--- src/rtl/pe_pkg.sv ---
// Shared PE definitions: IFPAD sequencer states, default field widths,
// the latched layer-row configuration and its validity rule.
package pe_pkg;

  localparam int ConfDWd  = 4;
  localparam int PConfDWd = 3;
  localparam int RowWd    = 6;

  typedef enum logic [2:0] {
    ST_IDLE   = 3'd0,
    ST_INIT   = 3'd1,
    ST_RUN    = 3'd2,
    ST_POP    = 3'd3,
    ST_NXTROW = 3'd4,
    ST_DONE   = 3'd5
  } IfSeqState;

  typedef struct packed {
    logic [ConfDWd-1:0]  iflen;
    logic [ConfDWd-1:0]  filtw;
    logic [ConfDWd-1:0]  stride;
    logic [PConfDWd-1:0] pch;
    logic [RowWd-1:0]    rows;
  } IfSeqCfg;

  // A row must hold at least one full window, and no field may be zero.
  function automatic logic cfg_valid(input IfSeqCfg c);
    return (c.iflen >= c.filtw) &&
           (c.iflen  != {ConfDWd{1'b0}}) &&
           (c.filtw  != {ConfDWd{1'b0}}) &&
           (c.stride != {ConfDWd{1'b0}}) &&
           (c.pch    != {PConfDWd{1'b0}}) &&
           (c.rows   != {RowWd{1'b0}});
  endfunction

endpackage

--- src/rtl/ifpad_seq_cnt.sv ---
// Clear/enable up-counter. o_tc flags that the next increment would pass i_tc,
// which covers both "last beat" (inc=1) and "last window" (inc=stride) tests.
module ifpad_seq_cnt #(
  parameter int Wd = 4
) (
  input  logic          i_clk,
  input  logic          i_rstn,
  input  logic          i_clr,
  input  logic          i_en,
  input  logic [Wd-1:0] i_inc,
  input  logic [Wd-1:0] i_tc,
  output logic          o_tc
);

  logic [Wd-1:0] r_cnt;
  logic [Wd:0]   w_nxt;

  assign w_nxt = {1'b0, r_cnt} + {1'b0, i_inc};
  assign o_tc  = (w_nxt > {1'b0, i_tc});

  // Count register; clear wins over enable.
  always_ff @(posedge i_clk or negedge i_rstn) begin
    if (!i_rstn) begin
      r_cnt <= {Wd{1'b0}};
    end else if (i_clr) begin
      r_cnt <= {Wd{1'b0}};
    end else if (i_en) begin
      r_cnt <= w_nxt[Wd-1:0];
    end else begin
      r_cnt <= r_cnt;
    end
  end

endmodule

--- src/rtl/ifpad_seq.sv ---
// IFPAD sequencer: slides a width-R window across each IF row and drives the pad's cont bundle.
// Define IFPAD_SEQ_PERF_EN to add the o_perf_stall saturating stall counter.
import pe_pkg::*;

module ifpad_seq #(
  parameter int ConfDWd  = pe_pkg::ConfDWd,
  parameter int PConfDWd = pe_pkg::PConfDWd,
  parameter int RowWd    = pe_pkg::RowWd
) (
  input  logic                i_clk,
  input  logic                i_rstn,
  input  logic                i_start,
  input  logic                i_abort,
  input  logic [ConfDWd-1:0]  i_cfg_iflen,
  input  logic [ConfDWd-1:0]  i_cfg_filtw,
  input  logic [ConfDWd-1:0]  i_cfg_stride,
  input  logic [PConfDWd-1:0] i_cfg_pch,
  input  logic [RowWd-1:0]    i_cfg_rows,
  input  logic                i_stall,
  input  logic                i_beat,
  output logic                o_busy,
  output logic                o_err,
  output logic [ConfDWd-1:0]  o_cont_IFLen,
  output logic [ConfDWd-1:0]  o_cont_PopU,
  output logic [PConfDWd-1:0] o_cont_Pch,
  output logic                o_cont_start,
  output logic                o_cont_reset,
  output logic                o_cont_pop,
  output logic                o_cont_nxtRow,
  output logic                o_cont_done,
  output logic                o_cont_stall
`ifdef IFPAD_SEQ_PERF_EN
  ,
  output logic [15:0]         o_perf_stall
`endif
);

  localparam int BeatWd = ConfDWd + PConfDWd;
  localparam int PosWd  = ConfDWd + 2;

  IfSeqState r_state;
  IfSeqCfg   r_cfg;
  IfSeqCfg   w_cfg_in;
  logic      r_busy, r_err, r_start, r_reset, r_pop, r_nxt, r_done, r_stall;
  logic      w_fire, w_win_done, w_beat_tc, w_pos_tc, w_row_tc;
  logic      w_beat_clr, w_pos_clr, w_row_clr;
  logic [BeatWd-1:0] w_win_beats_m1;

  assign w_cfg_in = '{iflen: i_cfg_iflen, filtw: i_cfg_filtw, stride: i_cfg_stride,
                      pch: i_cfg_pch, rows: i_cfg_rows};

  assign w_win_beats_m1 = ({{PConfDWd{1'b0}}, r_cfg.filtw} * {{ConfDWd{1'b0}}, r_cfg.pch})
                        - {{(BeatWd-1){1'b0}}, 1'b1};

  // A stalled beat is not a beat: it neither counts nor completes a window.
  assign w_fire     = (r_state == ST_RUN) && i_beat && !i_stall;
  assign w_win_done = w_fire && w_beat_tc;
  assign w_beat_clr = i_abort || (r_state != ST_RUN) || w_win_done;
  assign w_pos_clr  = i_abort || (r_state == ST_INIT) || (r_state == ST_NXTROW);
  assign w_row_clr  = i_abort || (r_state == ST_INIT);

  ifpad_seq_cnt #(.Wd(BeatWd)) u_beat (
    .i_clk (i_clk),
    .i_rstn(i_rstn),
    .i_clr (w_beat_clr),
    .i_en  (w_fire),
    .i_inc ({{(BeatWd-1){1'b0}}, 1'b1}),
    .i_tc  (w_win_beats_m1),
    .o_tc  (w_beat_tc)
  );

  // pos+stride > iflen-R is the last-window test, evaluated at ConfDWd+2 bits.
  ifpad_seq_cnt #(.Wd(PosWd)) u_pos (
    .i_clk (i_clk),
    .i_rstn(i_rstn),
    .i_clr (w_pos_clr),
    .i_en  (r_state == ST_POP),
    .i_inc ({2'b00, r_cfg.stride}),
    .i_tc  ({2'b00, r_cfg.iflen - r_cfg.filtw}),
    .o_tc  (w_pos_tc)
  );

  ifpad_seq_cnt #(.Wd(RowWd)) u_row (
    .i_clk (i_clk),
    .i_rstn(i_rstn),
    .i_clr (w_row_clr),
    .i_en  (r_state == ST_NXTROW),
    .i_inc ({{(RowWd-1){1'b0}}, 1'b1}),
    .i_tc  (r_cfg.rows - {{(RowWd-1){1'b0}}, 1'b1}),
    .o_tc  (w_row_tc)
  );

  // Sequencer FSM with registered control pulses and latched configuration.
  always_ff @(posedge i_clk or negedge i_rstn) begin
    if (!i_rstn) begin
      r_state <= ST_IDLE;
      r_cfg   <= {$bits(IfSeqCfg){1'b0}};
      r_busy  <= 1'b0;
      r_err   <= 1'b0;
      r_start <= 1'b0;
      r_reset <= 1'b0;
      r_pop   <= 1'b0;
      r_nxt   <= 1'b0;
      r_done  <= 1'b0;
      r_stall <= 1'b0;
    end else begin
      r_err   <= 1'b0;
      r_start <= 1'b0;
      r_reset <= 1'b0;
      r_pop   <= 1'b0;
      r_nxt   <= 1'b0;
      r_done  <= 1'b0;
      r_stall <= i_stall;
      if (i_abort) begin
        r_state <= ST_IDLE;
        r_reset <= 1'b1;
        r_busy  <= 1'b0;
      end else begin
        case (r_state)
          ST_IDLE: begin
            if (i_start && cfg_valid(w_cfg_in)) begin
              r_cfg   <= w_cfg_in;
              r_state <= ST_INIT;
              r_start <= 1'b1;
              r_reset <= 1'b1;
              r_busy  <= 1'b1;
            end else if (i_start) begin
              r_err <= 1'b1;
            end else begin
              r_state <= ST_IDLE;
            end
          end
          ST_INIT: r_state <= ST_RUN;
          ST_RUN: begin
            if (w_win_done && w_pos_tc) begin
              r_state <= ST_NXTROW;
              r_nxt   <= 1'b1;
            end else if (w_win_done) begin
              r_state <= ST_POP;
              r_pop   <= 1'b1;
            end else begin
              r_state <= ST_RUN;
            end
          end
          ST_POP: r_state <= ST_RUN;
          ST_NXTROW: begin
            if (w_row_tc) begin
              r_state <= ST_DONE;
              r_done  <= 1'b1;
            end else begin
              r_state <= ST_RUN;
            end
          end
          ST_DONE: begin
            r_state <= ST_IDLE;
            r_busy  <= 1'b0;
          end
          default: begin
            r_state <= ST_IDLE;
            r_busy  <= 1'b0;
          end
        endcase
      end
    end
  end

  assign o_busy        = r_busy;
  assign o_err         = r_err;
  assign o_cont_IFLen  = r_cfg.iflen;
  assign o_cont_PopU   = r_cfg.stride;
  assign o_cont_Pch    = r_cfg.pch;
  assign o_cont_start  = r_start;
  assign o_cont_reset  = r_reset;
  assign o_cont_pop    = r_pop;
  assign o_cont_nxtRow = r_nxt;
  assign o_cont_done   = r_done;
  assign o_cont_stall  = r_stall;

`ifdef IFPAD_SEQ_PERF_EN
  logic [15:0] r_perf_stall;

  // Saturating count of stalled RUN cycles; survives DONE until the next INIT.
  always_ff @(posedge i_clk or negedge i_rstn) begin
    if (!i_rstn) begin
      r_perf_stall <= 16'd0;
    end else if (i_abort || (r_state == ST_INIT)) begin
      r_perf_stall <= 16'd0;
    end else if ((r_state == ST_RUN) && i_stall && (r_perf_stall != 16'hFFFF)) begin
      r_perf_stall <= r_perf_stall + 16'd1;
    end else begin
      r_perf_stall <= r_perf_stall;
    end
  end

  assign o_perf_stall = r_perf_stall;
`endif

endmodule

--- config.mk ---
export PLATFORM = ihp-sg13g2
export DESIGN_NAME = ifpad_seq
export DESIGN_NICKNAME = d
export VERILOG_FILES = /design/src/rtl/pe_pkg.sv /design/src/rtl/ifpad_seq_cnt.sv /design/src/rtl/ifpad_seq.sv
export SDC_FILE = /design/constraint.sdc
export NUM_CORES = 1
export LEC_CHECK = 0
export BUFFER_PORTS_ARGS = -buffer_cell sg13g2_buf_4
export CORE_AREA = 20 20 147 150
export CTS_BUF_LIST = sg13g2_buf_4 sg13g2_buf_8
export DETAILED_ROUTE_END_ITERATION = 8
export DIE_AREA = 0 0 167 170
export PLACE_DENSITY = 0.74
export SYNTH_ARGS = -nofsm -noshare
export SYNTH_HDL_FRONTEND = slang
export SYNTH_HIERARCHICAL = 1
export SYNTH_SLANG_ARGS = --single-unit
export TNS_END_PERCENT = 10
--- constraint.sdc ---
create_clock -name i_clk -period 3.05 [get_ports i_clk]
set_clock_uncertainty 0.1 [all_clocks]
set_input_delay 0.1525 -clock i_clk [delete_from_list [all_inputs] [get_ports i_clk]]
set_output_delay 0.1525 -clock i_clk [all_outputs]
set_load 0.05 [all_outputs]
==> flow_metrics.env <==
export IMPL_outcome="finished clean"
export IMPL_ys_types=35
export IMPL_switching_share_pct=40.1
export IMPL_grt_pass1_vias=4159
export IMPL_place_inst=688
export IMPL_wl_per_cell_um=22.1
export IMPL_final_nets=740
export IMPL_cellPowerDensity_nw_per_um2=357
export IMPL_fin_cells=716
export IMPL_wirelength_um=15800
export IMPL_cap_viol_max_count=0
export IMPL_crit_path_start="o_cont_Pch[0]"
export IMPL_grt_max_degree=10
export IMPL_cp_data_required_time_ns=3.05
export IMPL_postCtsSetupRepairBufs=0
export IMPL_grt_setup_unrepaired="no"
export IMPL_coreArea_sq_um=15800
export IMPL_hold_violations=0
export IMPL_io_buffers=45
export IMPL_slowest_delay_ns=0.34
export IMPL_final_min_clock_period_ns=2.74
export IMPL_n_fill_cell=873
export IMPL_pwr_share_clk_pct=8.1
export IMPL_synth_warning_count=6
export IMPL_critPathSlowestCell="nand4_1"
export IMPL_overflow=0
export IMPL_grt_antenna_before_repair=0
export IMPL_worst_pin_slew_ns=0.370
export IMPL_crit_top_cell="a221oi_1"
export IMPL_syn_to_final_growth_pct=17.7
export IMPL_ir_drop_v=0.00615
export IMPL_syn_cell_area_sq_um=7850
export IMPL_place_congestion=0.534
export IMPL_ys_flop_type="dfrbpq_1"
export IMPL_die_area_sq_um=28400
export IMPL_ios=46
export IMPL_seq_area_frac_synth_pct=31.8
export IMPL_min_period_over_period_pct=89.9
export IMPL_drive_gt1_share_pct=8.52
export IMPL_n_tap_cell=0
export IMPL_htreeDepth=3
export IMPL_ys_seq_elements=51
export IMPL_die_w_um=167
export IMPL_grt_first_pass_wirelength_um=25700
export IMPL_synth_cells=581
export IMPL_pwr_share_comb_pct=54.0
export IMPL_reg2reg_slack_ns=0.31
export IMPL_setup_violations=0
export IMPL_start_util_pct=49.6
export IMPL_drc=0
export IMPL_critPathKind="flip-flop to flip-flop"
export IMPL_cp_arrival_ns=2.74
export IMPL_p_sw_mw=1.32
export IMPL_synth_area_per_cell_sq_um=13.5
export IMPL_cts_buffers=9
export IMPL_min_path_type="primary input to flip-flop"
export IMPL_finalSetupTns_ns=0
export IMPL_rows=33
export IMPL_p_int_mw=1.98
export IMPL_avgViaCountPerCell=6.01
export IMPL_drv_slew=0
export IMPL_drv_fanout=0
export IMPL_cts_sinks=51
export IMPL_cts_tree="built"
export IMPL_insertedDiodeCount=0
export IMPL_dpl_hpwl_um=12600
export IMPL_first_pass_iters=5
export IMPL_synth_top_area_share_pct=31.8
export IMPL_sequentialPowerShare_pct=37.9
export IMPL_cts_buffer_depth=2
export IMPL_relSlewSlack_pct=85.2
export IMPL_cts_hold_buf=6
export IMPL_leakage_nw=457
export IMPL_insertion_delay_ns=0.23
export IMPL_r2r_start="o_cont_Pch[0]"
export IMPL_ff2ff_path_depth=17
export IMPL_critPathMaxFanout=8
export IMPL_critPathCaptureType="flip-flop"
export IMPL_path_cells="buf_1 > nor2b_1 > and2_1 > o21ai_1 > a21o_1 > o21ai_1 > a221oi_1 > xnor2_1 > nor2b_1 > mux2_1 > a221oi_1 > or2_1 > a221oi_1 > a221oi_1 > nand2_1 > nand4_1 > nor2_1"
export IMPL_die_h_um=170
export IMPL_r2r_end="u_beat/r_cnt[6]"
export IMPL_drt_iter0_markers=350
export IMPL_clk_pin_slew_ns=0.05
export IMPL_drtAntennaViolNets=0
export IMPL_grt_total_usage_pct=7.60
export IMPL_clockRootBuffer="buf_4"
export IMPL_synth_top_area_cell="dfrbpq_1"
export IMPL_endpoint="u_beat/r_cnt[6]"
export IMPL_clock_fmax_mhz=365
export IMPL_setup_worst_path_start_class="flip-flop"
export IMPL_cts_resized=0
export IMPL_route_vias_total=4301
export IMPL_netlist_top_cells_area="dfrbpq_1, xnor2_1, nor2_1, o21ai_1, mux2_1"
==> state kept, by name, indices dropped and copies added, names as in the netlist <==
signal / flops
r_state: 3
o_err: 1
r_cfg: 10
o_cont_IFLen: 4
o_cont_done: 1
o_busy: 1
o_cont_reset: 1
o_cont_nxtRow: 1
o_cont_Pch: 3
o_cont_pop: 1
o_cont_stall: 1
u_pos/r_cnt: 6
u_beat/r_cnt: 7
o_cont_start: 1
u_row/r_cnt: 6
o_cont_PopU: 4
==> synth_stat cells, types with 2 or more instances <==
cell type	instances
nor3_1	19
xnor2_1	43
a21oi_1	33
a21o_1	12
nand2_1	49
nor4_1	17
xor2_1	18
nand2b_1	14
or3_2	3
buf_1	19
nand4_1	3
or4_1	2
nor2b_1	11
dfrbpq_1	51
buf_2	3
or3_1	4
nand3_1	18
buf_8	6
o21ai_1	48
nor2_1	71
mux2_1	22
or2_1	11
a221oi_1	17
and2_1	17
nand3b_1	4
and3_1	10
inv_1	36
a22oi_1	13
==> critical path, delay by kind of cell, from the launching register on <==
family / cells / cell delay (ns)
simple gates: 7 / 1.17
compound gates: 7 / 0.58
flops: 1 / 0.27
xor+xnor: 1 / 0.20
buf+inv: 1 / 0.19
mux: 1 / 0.11
==> through the flow <==
stage               util (%)  area [sq um]  power (mW)  hold WS [ns]  setup WS [ns]
floorplan                  -          8300        2.62        0.0847          0.773
CTS                     57.6          9100        3.28       0.00145          0.320
finish                  58.4          9230        3.30        0.0170          0.307
detailed placement      56.0          8850        3.00         0.159          0.362
global placement        56.0          8850        2.95         0.159          0.489
global route            58.4          9230        3.52       0.00349         0.0418
==> area by class of cell <==
cell class | instances | area [sq um] | area share [%]
Clock buffer | 9 | 131 | 1.42
Clock inverter | 5 | 27.2 | 0.295
Inverter | 36 | 196 | 2.12
Multi-Input combinational cell | 464 | 4830 | 52.3
Sequential cell | 51 | 2500 | 27.1
Tie cell | 65 | 472 | 5.11
Timing Repair Buffer | 86 | 1080 | 11.7
==> cells in the final DEF, fill, tap and decap left out, drive strengths merged, types with 19 or more instances in the layout <==
master | Yosys | final
tielo | 1 | 57
inv | 36 | 41
o21ai | 48 | 48
dfrbpq | 51 | 51
nor3 | 19 | 19
buf | 28 | 81
mux2 | 22 | 22
nor2 | 71 | 71
a21oi | 33 | 33
nand2 | 50 | 50
xnor2 | 43 | 43
==> layer usage <==
layer   vias to the layer above  share of wire (%)  wire length, um  global-route usage (%)
Metal5                        -                  0                0                       0
Metal4                        0                4.1              645                   0.209
Metal3                      147                 41             6440                    10.9
Metal2                     1912                 55             8760                    20.6
Metal1                     2242                  -                -                       -
==> power by group through the flow <==
stage          clock (mW)  sequential, mW  combinational (mW)
4_1_cts             0.272            1.25                1.75
3_3_place_gp            0            1.26                1.68
5_1_grt             0.294            1.27                1.96
6_report            0.266            1.25                1.78
2_1_floorplan           0            1.22                1.40
3_5_place_dp            0            1.26                1.74
==> how the worst min path moves through the flow <==
stage | startpoint | end | slack, ns | cells past startpoint
after floorplan | i_stall | o_cont_stall | 0.08 | 0
after global placement | i_stall | o_cont_stall | 0.16 | 1
after detailed placement | i_stall | o_cont_stall | 0.16 | 1
after CTS | i_cfg_pch[0] | o_cont_Pch[0] | 0.001 | 2
after global routing | i_cfg_filtw[1] | r_cfg[14] | 0.003 | 2
final | i_cfg_rows[1] | r_cfg[1] | 0.02 | 2
==> logic make-up (layout without fill, tap and decap cells) <==
kind of cell / after synthesis / after routing / share of synthesized area, %
flops: 51 / 51 / 31.8
mux: 22 / 22 / 5.09
simple gates: 258 / 258 / 28.9
other cells: 2 / 65 / 0.185
buf+inv: 64 / 136 / 6.41
compound gates: 123 / 123 / 16.3
xor+xnor: 61 / 61 / 11.3
No activity file was read; power rests on OpenSTA's default activity.
